### src/rtl/tob_builder_if.sv
// rtl/tob_builder_if.sv - L1 update stream bundle between the feed decoder and tob_builder.
interface tob_builder_if #(
  parameter int PX_W  = 32,
  parameter int QTY_W = 64
) ();
  logic             upd_valid;
  logic             upd_ready;
  logic             upd_side;
  logic [PX_W-1:0]  upd_px;
  logic [QTY_W-1:0] upd_qty;
  logic [31:0]      upd_seq;
  logic             upd_snap;

  modport master (output upd_valid, upd_side, upd_px, upd_qty, upd_seq, upd_snap, input upd_ready);
  modport slave  (input upd_valid, upd_side, upd_px, upd_qty, upd_seq, upd_snap, output upd_ready);
endinterface

### src/rtl/tob_builder.sv
// rtl/tob_builder.sv - top-of-book builder with crossed/stale detection.
// Optional sequence-gap checking and snapshot resync under `TOB_SEQ_CHECK_EN.
module tob_builder #(
  parameter int PX_W         = 32,
  parameter int QTY_W        = 64,
  parameter int STALE_CYCLES = 1024
) (
  input  logic             clk,
  input  logic             rst_n,
  tob_builder_if.slave     upd,
  output logic [PX_W-1:0]  best_bid_px,
  output logic [PX_W-1:0]  best_ask_px,
  output logic [QTY_W-1:0] best_bid_qty,
  output logic [QTY_W-1:0] best_ask_qty,
  output logic             valid_book,
  output logic [1:0]       book_state,
  output logic             stale,
  output logic             gap_err
);

  typedef enum logic [1:0] {
    ST_EMPTY   = 2'b00,
    ST_LIVE    = 2'b01,
    ST_CROSSED = 2'b10,
    ST_RESYNC  = 2'b11
  } state_t;

`ifdef TOB_SEQ_CHECK_EN
  localparam state_t RST_STATE = ST_RESYNC;
`else
  localparam state_t RST_STATE = ST_EMPTY;
`endif

  localparam int CNT_W = $clog2(STALE_CYCLES + 1);
  localparam logic [CNT_W-1:0] CNT_MAX = CNT_W'(STALE_CYCLES);

  state_t state, state_nxt;

  logic             ready;
  logic             p_valid;
  logic             p_side;
  logic [PX_W-1:0]  p_px;
  logic [QTY_W-1:0] p_qty;
  logic             bid_ok, ask_ok;
  logic             n_bid_ok, n_ask_ok;
  logic [PX_W-1:0]  n_bid_px, n_ask_px;
  logic [QTY_W-1:0] n_bid_qty, n_ask_qty;
  logic             apply, gap, changed;
  logic             valid_nxt, gap_nxt;
  logic [CNT_W-1:0] stale_cnt;

`ifdef TOB_SEQ_CHECK_EN
  logic [31:0] p_seq;
  logic        p_snap;
  logic [31:0] last_seq;
`else
  logic unused_seq;
  assign unused_seq = ^{upd.upd_seq, upd.upd_snap};
`endif

  assign upd.upd_ready = ready;

  // Accepted updates are registered first and applied one edge later.
  always_ff @(posedge clk or negedge rst_n) begin
    if (!rst_n) begin
      ready   <= 1'b0;
      p_valid <= 1'b0;
      p_side  <= 1'b0;
      p_px    <= '0;
      p_qty   <= '0;
`ifdef TOB_SEQ_CHECK_EN
      p_seq   <= '0;
      p_snap  <= 1'b0;
`endif
    end else begin
      ready   <= 1'b1;
      p_valid <= upd.upd_valid & ready;
      if (upd.upd_valid && ready) begin
        p_side <= upd.upd_side;
        p_px   <= upd.upd_px;
        p_qty  <= upd.upd_qty;
`ifdef TOB_SEQ_CHECK_EN
        p_seq  <= upd.upd_seq;
        p_snap <= upd.upd_snap;
`endif
      end
    end
  end

  always_comb begin
    gap   = 1'b0;
    apply = p_valid;
`ifdef TOB_SEQ_CHECK_EN
    if (p_valid && !p_snap) begin
      if (state == ST_RESYNC) begin
        apply = 1'b0;
      end else if (p_seq != last_seq + 32'd1) begin
        apply = 1'b0;
        gap   = 1'b1;
      end
    end
`endif
  end

  // Candidate book after this edge; a gap keeps prices but forgets both sides.
  always_comb begin
    n_bid_px  = best_bid_px;
    n_ask_px  = best_ask_px;
    n_bid_qty = best_bid_qty;
    n_ask_qty = best_ask_qty;
    n_bid_ok  = bid_ok;
    n_ask_ok  = ask_ok;
    if (gap) begin
      n_bid_ok = 1'b0;
      n_ask_ok = 1'b0;
    end else if (apply) begin
      if (!p_side) begin
        n_bid_ok  = (p_qty != '0);
        n_bid_px  = n_bid_ok ? p_px : '0;
        n_bid_qty = n_bid_ok ? p_qty : '0;
      end else begin
        n_ask_ok  = (p_qty != '0);
        n_ask_px  = n_ask_ok ? p_px : '0;
        n_ask_qty = n_ask_ok ? p_qty : '0;
      end
    end
    changed = p_side ? ((n_ask_px != best_ask_px) || (n_ask_qty != best_ask_qty))
                     : ((n_bid_px != best_bid_px) || (n_bid_qty != best_bid_qty));
  end

  always_ff @(posedge clk or negedge rst_n) begin
    if (!rst_n) begin
      state <= RST_STATE;
    end else begin
      state <= state_nxt;
    end
  end

  always_comb begin
    state_nxt = state;
    if (gap) begin
      state_nxt = ST_RESYNC;
    end else if (apply) begin
      if (!n_bid_ok || !n_ask_ok) begin
        state_nxt = ST_EMPTY;
      end else if (n_bid_px >= n_ask_px) begin
        state_nxt = ST_CROSSED;
      end else begin
        state_nxt = ST_LIVE;
      end
    end
  end

  always_comb begin
    valid_nxt  = apply && (state_nxt == ST_LIVE) && (changed || (state != ST_LIVE));
    gap_nxt    = gap;
    book_state = state;
  end

  always_ff @(posedge clk or negedge rst_n) begin
    if (!rst_n) begin
      best_bid_px  <= '0;
      best_ask_px  <= '0;
      best_bid_qty <= '0;
      best_ask_qty <= '0;
      bid_ok       <= 1'b0;
      ask_ok       <= 1'b0;
      valid_book   <= 1'b0;
      gap_err      <= 1'b0;
    end else begin
      best_bid_px  <= n_bid_px;
      best_ask_px  <= n_ask_px;
      best_bid_qty <= n_bid_qty;
      best_ask_qty <= n_ask_qty;
      bid_ok       <= n_bid_ok;
      ask_ok       <= n_ask_ok;
      valid_book   <= valid_nxt;
      gap_err      <= gap_nxt;
    end
  end

`ifdef TOB_SEQ_CHECK_EN
  always_ff @(posedge clk or negedge rst_n) begin
    if (!rst_n) begin
      last_seq <= '0;
    end else if (apply) begin
      last_seq <= p_seq;
    end
  end
`endif

  // Dropped updates in RESYNC still count as feed activity.
  always_ff @(posedge clk or negedge rst_n) begin
    if (!rst_n) begin
      stale_cnt <= '0;
    end else if (p_valid) begin
      stale_cnt <= '0;
    end else if (stale_cnt != CNT_MAX) begin
      stale_cnt <= stale_cnt + CNT_W'(1);
    end
  end

  assign stale = (stale_cnt == CNT_MAX);

endmodule

### src/flat_wrapper.sv
// flat-port wrapper written by rule: the top's interface ports become plain ports
module tob_builder_flat 
#(
  parameter int PX_W         = 32,
  parameter int QTY_W        = 64,
  parameter int STALE_CYCLES = 1024
)
  (clk, rst_n, best_bid_px, best_ask_px, best_bid_qty, best_ask_qty, valid_book, book_state, stale, gap_err, upd_upd_valid, upd_upd_side, upd_upd_px, upd_upd_qty, upd_upd_seq, upd_upd_snap, upd_upd_ready);
  tob_builder_if #(.PX_W(PX_W), .QTY_W(QTY_W)) upd_i ();
  input  logic clk;
  input  logic rst_n;
  output logic [PX_W-1:0] best_bid_px;
  output logic [PX_W-1:0] best_ask_px;
  output logic [QTY_W-1:0] best_bid_qty;
  output logic [QTY_W-1:0] best_ask_qty;
  output logic valid_book;
  output logic [1:0] book_state;
  output logic stale;
  output logic gap_err;
  input wire logic [$bits(upd_i.upd_valid)-1:0] upd_upd_valid;
  input wire logic [$bits(upd_i.upd_side)-1:0] upd_upd_side;
  input wire logic [$bits(upd_i.upd_px)-1:0] upd_upd_px;
  input wire logic [$bits(upd_i.upd_qty)-1:0] upd_upd_qty;
  input wire logic [$bits(upd_i.upd_seq)-1:0] upd_upd_seq;
  input wire logic [$bits(upd_i.upd_snap)-1:0] upd_upd_snap;
  output wire logic [$bits(upd_i.upd_ready)-1:0] upd_upd_ready;
  assign upd_i.upd_valid = upd_upd_valid;
  assign upd_i.upd_side = upd_upd_side;
  assign upd_i.upd_px = upd_upd_px;
  assign upd_i.upd_qty = upd_upd_qty;
  assign upd_i.upd_seq = upd_upd_seq;
  assign upd_i.upd_snap = upd_upd_snap;
  assign upd_upd_ready = upd_i.upd_ready;
  tob_builder #(.PX_W(PX_W), .QTY_W(QTY_W), .STALE_CYCLES(STALE_CYCLES)) u_core (.clk(clk), .rst_n(rst_n), .upd(upd_i), .best_bid_px(best_bid_px), .best_ask_px(best_ask_px), .best_bid_qty(best_bid_qty), .best_ask_qty(best_ask_qty), .valid_book(valid_book), .book_state(book_state), .stale(stale), .gap_err(gap_err));
endmodule
### config.mk
export PLATFORM = ihp-sg13g2
export DESIGN_NAME = tob_builder_flat
export DESIGN_NICKNAME = d
export VERILOG_FILES = /design/src/rtl/tob_builder_if.sv /design/src/rtl/tob_builder.sv /design/src/flat_wrapper.sv
export SDC_FILE = /design/constraint.sdc
export NUM_CORES = 1
export LEC_CHECK = 0
export ABC_AREA = 1
export BUFFER_PORTS_ARGS = -buffer_cell sg13g2_buf_1
export CELL_PAD_IN_SITES_DETAIL_PLACEMENT = 1
export CELL_PAD_IN_SITES_GLOBAL_PLACEMENT = 1
export CORE_MARGIN = 20
export CORE_UTILIZATION = 30
export CTS_CLUSTER_DIAMETER = 150
export DETAILED_ROUTE_END_ITERATION = 6
export PLACE_DENSITY = 0.64
export SETUP_SLACK_MARGIN = 0.02
export SYNTH_ARGS = -nofsm -noshare
export SYNTH_HDL_FRONTEND = slang
export SYNTH_SLANG_ARGS = --single-unit
### constraint.sdc
create_clock -name clk -period 4.6 [get_ports clk]
set_clock_uncertainty 0.1 [all_clocks]
set_input_delay 0.92 -clock clk [delete_from_list [all_inputs] [get_ports clk]]
set_output_delay 0.92 -clock clk [all_outputs]
set_load 0.005 [all_outputs]
==> impl_summary.md, run 1 <==
Run status
The run finished with clean final reports.

Clock network
The maximum root-to-sink buffer count is 3. The depth of the CTS H-tree is 3. The tree is rooted in a buf_16. The clock network latency to the later pin of the worst-skew pair is 0.28 ns.

The clock-pin slew on the worst setup and hold paths is 0.02 ns. After clock tree synthesis, the setup repair step added 0 buffers. TritonCTS built the clock tree.

The hold-fix buffer count after cts is 0. The quantity of gates resized following cts is 0. The number of sinks handled by clock tree synthesis is 307. The number of buffers created by CTS is 48.

Floorplanning
The die span in x is 347 µm. The die is 347 µm tall. The core outline area is 92600 µm². 331 I/O pins were placed. The starting density of the core is 30.5%. Tap insertion was completed with 0 tapcells. The die area is 120000 µm². The floorplan has 80 rows.

Route
The first-iteration detailed-routing DRC count is 1035. The detail route stage leaves a number of antenna-violating nets equal to 0. The count of vias placed by the detailed router is 15404.

The number of vias per cell is 6.78. In the routed design, unresolved DRC markers number 0. The final routed wire length divided by cell count is 42.4 µm. The first detailed-routing pass took 5 iterations.

For this block, the routed nets add up to 96.4 mm of wire.

Run
Across the run, the number of max-cap violations was 0.

STA
The remaining max-slew budget at the tightest pin is 76.9%. The total setup violations reported at the end of the flow is 0. Setup repair after global routing left no endpoint under its margin. The maximum clock frequency is 0.295 GHz.

The hold violation total from the final report came to 0. The worst setup margin is 1.22 ns. At the pin with the least slew margin, the transition time is 0.579 ns. The number of max-fanout violations in the final report was 0.

The setup TNS after final layout is 0 ns. The final worst-path cycle share is 73.6%. After layout, the minimum clock period comes to 3.38 ns. The number of max-slew violations in the final report came to 0.

Cells and area
The share of cells above drive strength 1 is 2.95%. Summing all non-filler instances in the final layout gives an area of 33100 µm². The synthesis-to-layout area growth is 17.2%. In the final layout, the multi-input gates occupy 11200 µm².

Registers take 15000 µm². After the last flow step, the layout net total stands at 2403. The layout has 6633 filler cells. The finished layout holds 2271 standard cells, fillers aside. The repair_antennas step left the layout with diodes totalling 0. Cells fill 35.7% of the core in the end.

Place
The count of buffers added on input and output ports is 296. The worst-case setup slack after placement is 1.20 ns. The standard cell area after detailed placement is 30800 µm².

Including well taps, the total number of placed cells is 2220. The congestion estimate from routability-driven global placement came to 0.586. The HPWL after detailed placement is 80.2 mm.

GRT
Entering global routing, the biggest net connects 9 pins. The initial antenna violation count is 0. The global-route wire length before repair is 135 mm. The via count of the first global-routing pass is 15853. The global-route congestion overflow total is 0.

The total routing resource utilization after global routing is 10.2%.

Pwr
The analysis attributes to cell leakage a power of 3680 nW. The power per cell area is 265 nW/µm². The worst supply voltage drop on vdd is 4.06 mV.

Worst setup path
The kind of critical path is reg -> reg. At the worst endpoint, the required time is 4.66 ns. In this run the worst path has a maximum fanout of 8. The internal reg-to-reg setup slack is 1.22 ns. The cell with the largest stage delay on the worst path is buf_1. In this design, the stage delay of the slowest critical-path cell is 0.32 ns. The top cell family by delay on the critical path is simple AND/OR/NAND/NOR gates. The worst flop-to-flop path endpoint is u_core.valid_book. The worst setup path is captured at a flip-flop. The number of cells on the worst reg-to-reg path is 18. The launch point of the critical path is u_core.apply. The critical path data arrival time is 3.44 ns.

Walking the worst path, the cells encountered are inv_1, nor2_1, buf_1, buf_1, nand2_2, inv_8, buf_1, buf_1, buf_1, nand2_1, o21ai_1, inv_1, o21ai_1, nand4_1, nor4_1, nor2b_1, nand4_1, nor2b_2. The buffers plus inverters on the worst setup path is 8. Counting stages on the worst path, the most repeated cell is buf_1. The source of the worst register-to-register timing path is u_core.apply. The startpoint type of the worst setup path is a flip-flop.

Synthesis
By area the synthesized netlist is led by dfrbpq_1 (53%), nand2_1 (5.9%), nor2_1 (5.1%). The yosys synthesis warning count is 1. The number of nets in the synthesized netlist is 1968. Of the post-synthesis cell area, the dominant cell type holds 53.3%. The number of library cell types mapped by synthesis is 36. The synthesized netlist cell count is 1835. The sequential share of the synthesized area is 53.3%. The largest total area in the synthesized netlist belongs to dfrbpq_1.

After synthesis the netlist holds a flip-flop and latch count of 307. The average instance in the mapped netlist occupies 15.4 µm². The synthesized netlist occupies a cell area of 28200 µm².

Hold path
The start point of the worst hold path is u_core.stale_cnt[0]. The number of cells on the worst hold path is 1. The min-delay analysis places its worst path in the category reg -> reg.

The end point of the most critical hold path is u_core.stale_cnt[0].
==> per-stage QoR <==
| step | hold slack (ns) | power [W] |
|---|---|---|
| 3_3_place_gp | 0.173 | 0.00636 |
| 5_1_grt | 0.203 | 0.00914 |
| 3_5_place_dp | 0.189 | 0.00640 |
| 4_1_cts | 0.197 | 0.00880 |
| 2_1_floorplan | 0.162 | 0.00544 |
| 6_report | 0.193 | 0.00878 |
==> Yosys cell counts <==
cell type / number
and4_1: 4
nand4_1: 57
xnor2_1: 1
xor2_1: 2
a21oi_1: 127
tiehi: 1
buf_16: 2
nand3b_1: 19
buf_8: 3
mux2_1: 35
nor2_1: 200
and3_1: 8
nor3_1: 128
nor2_2: 5
a221oi_1: 5
buf_2: 27
nand2_1: 229
or2_1: 1
buf_1: 54
nor2b_1: 14
inv_8: 1
dfrbpq_1: 307
buf_4: 4
inv_1: 205
nand3_1: 127
a21o_1: 4
a22oi_1: 48
or4_1: 1
nor2b_2: 2
tielo: 1
and2_1: 3
a21oi_2: 2
nor4_1: 48
o21ai_1: 136
nand2b_1: 20
nand2_2: 4
==> worst max path at each step <==
stage / endpoint / cells past startpoint
after floorplan: u_core.valid_book / 20
after global routing: u_core.valid_book / 18
after detailed placement: u_core.valid_book / 18
after CTS: u_core.valid_book / 18
final: u_core.valid_book / 18
after global placement: u_core.valid_book / 18
==> cells by family after synthesis <==
family | synth area share [%]
buf+inv | 7.05
flops | 53.3
simple gates | 26.4
other cells | 0.0514
compound gates | 10.8
xor+xnor | 0.154
mux | 2.25
==> report_power, final <==
group / switching [W] / total (W) / internal, W
Clock: 0.000839 / 0.00241 / 0.00157
Sequential: 0.000457 / 0.00478 / 0.00433
Combinational: 0.00102 / 0.00159 / 0.000568
Total: 0.00232 / 0.00878 / 0.00646
==> state kept, by name, indices dropped and copies added, names as in the netlist <==
name / flops
u_core.best_bid_px: 32
u_core.valid_book: 1
u_core.bid_ok: 1
u_core.upd.upd_ready: 1
u_core.stale_cnt: 11
u_core.p_px: 32
u_core.p_qty: 64
u_core.book_state: 2
u_core.best_ask_px: 32
u_core.ask_ok: 1
u_core.apply: 1
u_core.best_bid_qty: 64
u_core.p_side: 1
u_core.best_ask_qty: 64
==> layer usage <==
layer	routed length [µm]	GRT usage [%]	vias to the layer above
Metal2	47300	24.1	7528
Metal3	44700	16.9	476
Metal4	4350	0.524	9
Metal1	-	-	7391
Metal5	50	0	-
==> final cells by class <==
| class | instances | share of cell area, % |
|---|---|---|
| tie | 2 | 0.0439 |
| sequential | 307 | 45.4 |
| multi-input combinational | 1230 | 33.8 |
| inverter | 206 | 3.43 |
| clock buffer | 50 | 6.79 |
| timing repair buffer | 475 | 10.4 |
| clock inverter | 1 | 0.0219 |
==> cells in the final DEF, fill, tap and decap left out <==
cell type / instances
nand3b_1: 19
nand4_1: 57
a21o_1: 4
nand3_1: 127
xnor2_1: 1
and2_1: 3
buf_2: 1
inv_1: 205
or2_1: 1
a22oi_1: 48
nor4_1: 48
nand2_1: 229
and4_1: 4
and3_1: 8
nor2b_1: 14
buf_4: 1
tielo: 1
inv_2: 1
nor2_1: 200
a21oi_1: 127
a221oi_1: 5
nand2_2: 4
o21ai_1: 136
tiehi: 1
buf_16: 49
dfrbpq_1: 307
a21oi_2: 2
inv_8: 1
buf_1: 473
nor3_1: 128
or4_1: 1
nand2b_1: 20
buf_8: 1
nor2b_2: 2
mux2_1: 35
xor2_1: 2
nor2_2: 5
(Power assumes the default switching activity.)
==> inputs of run 2 (changes only) <==
--- a/config.mk
+++ b/config.mk
@@ -13,7 +13,7 @@
 export CORE_UTILIZATION = 30
 export CTS_CLUSTER_DIAMETER = 150
 export DETAILED_ROUTE_END_ITERATION = 6
-export PLACE_DENSITY = 0.64
+export PLACE_DENSITY = 0.67
 export SETUP_SLACK_MARGIN = 0.02
 export SYNTH_ARGS = -nofsm -noshare
 export SYNTH_HDL_FRONTEND = slang
==> constraint.sdc (replaced) <==
create_clock -name clk -period 3.09 [get_ports clk]
set_clock_uncertainty 0.1 [all_clocks]
set_input_delay 0.618 -clock clk [delete_from_list [all_inputs] [get_ports clk]]
set_output_delay 0.618 -clock clk [all_outputs]
set_load 0.005 [all_outputs]
==> impl_summary.md, run 2 (same netlist as run 1, synthesis figures left out) <==
Run status
The flow ran to the end, and the final reports show no timing, DRC or antenna violations.

STA
The transition time of the tightest slew-check pin is 0.459 ns. The maximum clock frequency is 0.362 GHz. The number of max-slew violations in the final report is 0.

The hold violation total from the final report was 0. The final hold slack is 0.208 ns. Setup repair after global routing left no endpoint under its margin. The remaining max-slew budget at the tightest pin is 81.7%. The setup TNS after final layout is 0 ns. The final critical path takes up 89.5% of the cycle. Setup violations remaining at the end of the flow were counted as 0.

The number of max-fanout violations in the final report was 0. The shortest period the worst path allows is 2.77 ns.

Cells and area
The post-route netlist has 3.98% of its cells at a drive strength greater than 1. The commonest non-fill, non-tap cell in the layout is buf_1. The number of diodes is 0.

After the last flow step, the layout net total stands at 2419. The sequential standard cell area is 15000 µm². The largest registers in the layout are u_core.best_ask_qty (64), u_core.best_bid_qty (64), u_core.p_qty (64). The final non-filler cell area is 33400 µm². After filler insertion, the fill cell instance count of the layout stands at 6674. The post-layout utilization of the core is 36.0%. Summing all multi-input logic gate instances after layout gives 11200 µm². In the layout the commonest cells are buf_1 (466), dfrbpq_1 (307), nand2_1 (229).

The final cell count without fillers is 2286. The synthesis-to-layout area growth is 18.1%.

Worst setup path
The maximum fanout encountered on the critical timing path is 8. The kind of critical path is reg -> reg. The startpoint type of the worst setup path is a flip-flop. The maximum cell stage delay along the critical path is 0.31 ns. The worst register-to-register path has a setup slack of 0.32 ns. For the worst setup path, the data required time is 3.15 ns.

The most numerous cell on the critical path is buf_1. The cell with the largest stage delay on the worst path is nor4_2. The critical path goes through nand2_1, buf_4, buf_1, buf_1, buf_1, nor3_1, nor4_1, nand4_1, nor4_2, buf_1, nand4_1, nor4_1, nand4_1, nor2b_2.

Data on the critical path arrives at its endpoint at 2.83 ns. STA classifies the critical path endpoint as a flip-flop.

Route
Across all layers, the routed design uses 15756 vias. The number of vias per cell is 6.89. The routed length on Metal3 is 44.5 mm. The total Metal4 wirelength after detailed routing is 5.84 mm.

In this run, the number of DRC markers left after iteration 0 of detailed routing was 1127. The post-detailed-route DRC marker count is 0. The total routed wire length on the Metal2 layer is 47.4 mm. After detailed routing, the average wire length per cell comes to 42.8 µm.

The first TritonRoute pass finished after 5 iterations. The final layout contains routed wiring with a total length of 97.9 mm. The number of nets with antenna violations after detailed routing is 0.

GRT
The first global-routing pass estimated 138 mm of wire. The global-route congestion overflow total is 0. Global routing used 10.3% of the available tracks. The via count of the first global-routing pass is 16004.

The pin count of the biggest net entering global routing is 9. The initial antenna violation count is 0.

Place
The cell count after placement is 2236. Routability-driven placement finished with a final weighted congestion of 0.587. The total half-perimeter wirelength after legalization and detailed placement is 81.4 mm.

Once placement finished, the instance area stood at 31100 µm². In this run the tool buffered the top-level ports with 296 buffer cells.

Clock network
Clock-pin slew was measured on the worst setup and hold paths at 0.03 ns. For the worst-skew pair, the clock arrives at the later sink with an insertion delay of 0.27 ns. The depth of the CTS H-tree is 3.

The number of setup buffers added after CTS is 0. The number of sinks handled by clock tree synthesis is 307. In this run, CTS created clock tree buffers numbering 48. TritonCTS built the clock tree. The library cell used as clock root buffer is buf_16.

Counting along the longest clock path gives a buffer depth of 3.

Run
Max-cap violations in this run came to 0.

Floorplanning
The floorplan step set the die width to 347 µm. Pin placement for this block handled 331 I/O pins. The floorplan step set the die height to 347 µm. The starting density of the core is 30.5%.

The flow inserted 0 tap cells. The placement row count is 80. The die area is 120000 µm². The core outline area is 92600 µm².

Pwr
The leakage power is 3660 nW. The worst supply voltage drop on vdd is 8.66 mV. The power per cell area is 394 nW/µm².

Hold path
The worst hold path belongs to the class reg -> reg.
## run 2: changes by cell type in the layout (fill, tap and decap cells not counted)
cell | before | now
nor4_2 | 0 | 1
buf_4 | 1 | 5
buf_1 | 473 | 466
nor4_1 | 48 | 47
nor2_2 | 5 | 6
buf_2 | 1 | 16
buf_8 | 1 | 4
buf_16 | 49 | 50
inv_2 | 1 | 0
nor2_1 | 200 | 199
## run 2: power breakdown
| part | switching (W) | internal [W] | total [W] |
|---|---|---|---|
| combinational | 0.00155 | 0.000859 | 0.00241 |
| sequential | 0.000696 | 0.00644 | 0.00714 |
| clock | 0.00124 | 0.00235 | 0.00360 |
## run 2: worst paths after layout
kind                                           end  cells after the start                 from
setup / recovery                 u_core.valid_book                     14         u_core.apply
hold / removal                 u_core.stale_cnt[0]                      1  u_core.stale_cnt[0]
setup reg to reg                 u_core.valid_book                     14         u_core.apply
hold reg to reg                u_core.stale_cnt[0]                      1  u_core.stale_cnt[0]
max in group asynchronous    u_core.best_bid_px[6]                      5                rst_n
min in group asynchronous  u_core.best_ask_qty[58]                      1                rst_n
## run 2: what timing repair did
action                                 in CTS  in global routing
gates resized for setup                     0                  2
hold buffers                                0                  0
setup endpoints to repair                   0                  1
endpoints found under the hold margin       0                  0
## run 2: area by class of cell
class | count | area share (%)
multi-input cells | 1230 | 33.6
flip-flops and latches | 307 | 45.1
repair buffers | 491 | 11.1
tie cells | 2 | 0.0435
clock buffers | 50 | 6.80
inverters | 206 | 3.40
## run 2: metal layers
metal,GRT usage [%],share of wire (%)
Metal5,0,0.11
Metal4,0.741,6.0
Metal2,24.6,48
Metal3,16.8,45
## run 2: worst max-delay path, delay by kind of cell (launching register included)
family,cells,cell delay [ns]
flops,1,0.21
buf+inv,5,0.83
simple gates,9,1.51
## run 2: metrics by stage
step | total power (W) | setup WS, ns
2_1_floorplan | 0.00809 | 1.08
3_3_place_gp | 0.00948 | 0.189
3_5_place_dp | 0.00956 | 0.121
4_1_cts | 0.0132 | 0.110
5_1_grt | 0.0137 | 0.131
6_report | 0.0131 | 0.324
==> inputs of run 3 (changes only) <==
--- a/config.mk
+++ b/config.mk
@@ -9,11 +9,12 @@
 export BUFFER_PORTS_ARGS = -buffer_cell sg13g2_buf_1
 export CELL_PAD_IN_SITES_DETAIL_PLACEMENT = 1
 export CELL_PAD_IN_SITES_GLOBAL_PLACEMENT = 1
+export CORE_ASPECT_RATIO = 0.75
 export CORE_MARGIN = 20
-export CORE_UTILIZATION = 30
+export CORE_UTILIZATION = 39
 export CTS_CLUSTER_DIAMETER = 150
 export DETAILED_ROUTE_END_ITERATION = 6
-export PLACE_DENSITY = 0.67
+export PLACE_DENSITY = 0.82
 export SETUP_SLACK_MARGIN = 0.02
 export SYNTH_ARGS = -nofsm -noshare
 export SYNTH_HDL_FRONTEND = slang
==> impl_summary.md, run 3 (same netlist as run 1, synthesis figures left out) <==
GRT
The global-route wire length before repair is 136 mm. The initial antenna violation count is 0. The global-route congestion overflow total is 0. Entering global routing, the biggest net connects 9 pins. The total routing resource utilization after global routing is 12.9%. The via count of the first global-routing pass is 16034.

Clock network
TritonCTS created 48 clock buffers. The CTS tree is built. The later pin in the worst-skew pair is clocked with a latency of 0.27 ns.

The H-tree was split into 3 levels. The maximum root-to-sink buffer count is 3. Clock tree synthesis found a total of 307 sinks. The hold-fix buffer count after cts is 0. Clock-pin slew was measured on the worst setup and hold paths at 0.02 ns. The library cell used as clock root buffer is buf_16.

Cells and area
The synthesis-to-layout area growth is 18.1%. In the final layout, the share of cells above drive strength 1 is 3.83%. The repair_antennas step left the layout with diodes totalling 0.

The largest registers in the layout are u_core.best_ask_qty (64), u_core.best_bid_qty (64), u_core.p_qty (64). The total number of nets in the final design is 2429. The final cell count without fillers is 2296. The commonest non-fill, non-tap cell in the layout is buf_1. In the layout the commonest cells are buf_1 (478), dfrbpq_1 (307), nand2_1 (228).

Floorplanning
The floorplan step defined a die boundary enclosing 95800 µm². Measured along the x axis, the die boundary spans 351 µm. The die span in y is 273 µm.

The tap cell count is 0. The core outline area is 70300 µm². The I/O pin count is 331.

Once the floorplan was initialized, standard cells occupied 40.2% of the core. The placement row count is 60.

Worst setup path
The startpoint type of the worst setup path is a flip-flop. The kind of end point of the critical path is a flip-flop. The kind of critical path is reg -> reg.

Data on the critical path arrives at its endpoint at 2.89 ns. The endpoint required time on the critical path is 3.14 ns. Along the worst path, the maximum fanout reaches 8.

STA
The setup TNS after final layout is 0 ns. The maximum clock frequency is 0.352 GHz. The number of max-fanout violations in the final report is 0.

Headroom to the max-slew limit came out at 81.0%. The hold violation total from the final report is 0. The number of max-slew violations in the final report is 0. The routed design could run at a clock period as short as 2.84 ns. Setup repair after global routing left no endpoint under its margin. The final critical path takes up 91.9% of the cycle. The transition time of the tightest slew-check pin is 0.475 ns. Setup violations remaining at the end of the flow were counted as 0.

Route
The first detailed-routing pass took 5 iterations. The post-detailed-route DRC marker count is 0. The number of vias per cell is 6.86. The total routed wire length on the Metal2 layer is 44.5 mm. Detailed routing placed a total of 3.90 mm of wire on Metal4.

The routed length on Metal3 is 47.3 mm. The final routed wire length divided by cell count is 42.4 µm. The count of vias placed by the detailed router is 15757. After detailed routing, the total wire length is 97.2 mm.

The first-iteration detailed-routing DRC count is 1055. The detail route stage leaves a number of antenna-violating nets equal to 0.

Place
Counting tap cells, the placed design contains a total of 2241 instances. Input and output buffers added on the ports amount to 296. The congestion estimate from routability-driven global placement came to 0.606.

The total half-perimeter wirelength after legalization and detailed placement is 80.2 mm.

Hold path
In this run the worst hold path is classified as reg -> reg.

Pwr
In this run the power density over the cells is 396 nW/µm². Across the VDD grid, the largest voltage drop is 5.79 mV. The leakage power is 2270 nW.

Run status
The run finished with clean final reports.

Run
The number of max-capacitance violations reported is 0.
run 3: cell types whose count changed in the layout (fill, tap and decap cells not counted), moves of 3 or more:
cell   delta
buf_1    +12
buf_4     -3
buf_2     +4
buf_8     -3
run 3: final cells by class:
| type | count | area [µm²] |
|---|---|---|
| sequential | 307 | 15000 |
| multi-input combinational | 1230 | 11200 |
| timing repair buffer | 501 | 3700 |
| inverter | 206 | 1130 |
| tie | 2 | 14.5 |
| clock buffer | 50 | 2270 |
| fill | 4918 | 37000 |
run 3: routing by layer:
layer,GRT usage (%),vias up,share of wire (%)
Metal5,0.621,-,1.6
Metal4,0.515,69,4.0
Metal3,22.6,588,49
Metal2,28.3,7672,46
Metal1,-,7428,-
run 3: worst max-delay path, cell delays in order, from the launching register on:
cell and delay (ns):
dfrbpq_1 0.22, nand2_1 0.08, buf_4 0.13, buf_1 0.17
buf_2 0.17, buf_1 0.19, buf_1 0.20, nor3_1 0.07
nor4_1 0.16, nand4_1 0.26, nor4_1 0.36, nand4_1 0.19
nor4_1 0.14, nand4_1 0.15, nor2b_2 0.13
run 3: path summary, 6_finish.rpt:
path,slack [ns],to,start,cells past startpoint
max reg2reg,0.25,u_core.valid_book,u_core.p_side,14
min,0.20,u_core.stale_cnt[0],u_core.stale_cnt[0],1
min reg2reg,0.20,u_core.stale_cnt[0],u_core.stale_cnt[0],1
max,0.25,u_core.valid_book,u_core.p_side,14
min in group asynchronous,0.86,u_core.best_ask_qty[56],rst_n,2
max in group asynchronous,1.26,u_core.valid_book,rst_n,5
run 3: power by group:
part	switching (W)	internal, W
combinational	0.00162	0.000859
clock	0.00126	0.00235
sequential	0.000683	0.00644
total	0.00357	0.00965
run 3: metrics by stage:
step / total power (W) / setup slack, ns / hold slack [ns] / util [%] / area (µm²)
floorplan: 0.00809 / 1.08 / 0.162 / - / 28200
global placement: 0.00943 / 0.318 / 0.175 / 44.1 / 31000
detailed placement: 0.00955 / 0.297 / 0.192 / 44.1 / 31000
CTS: 0.0131 / 0.259 / 0.205 / 47.4 / 33300
global route: 0.0136 / 0.0511 / 0.236 / 47.4 / 33400
finish: 0.0132 / 0.251 / 0.202 / 47.4 / 33400
run 3: timing repair:
item	in CTS	in global routing
setup endpoints to repair	0	3
gates resized for setup	0	1
endpoints found under the hold margin	0	0
setup buffers	0	5
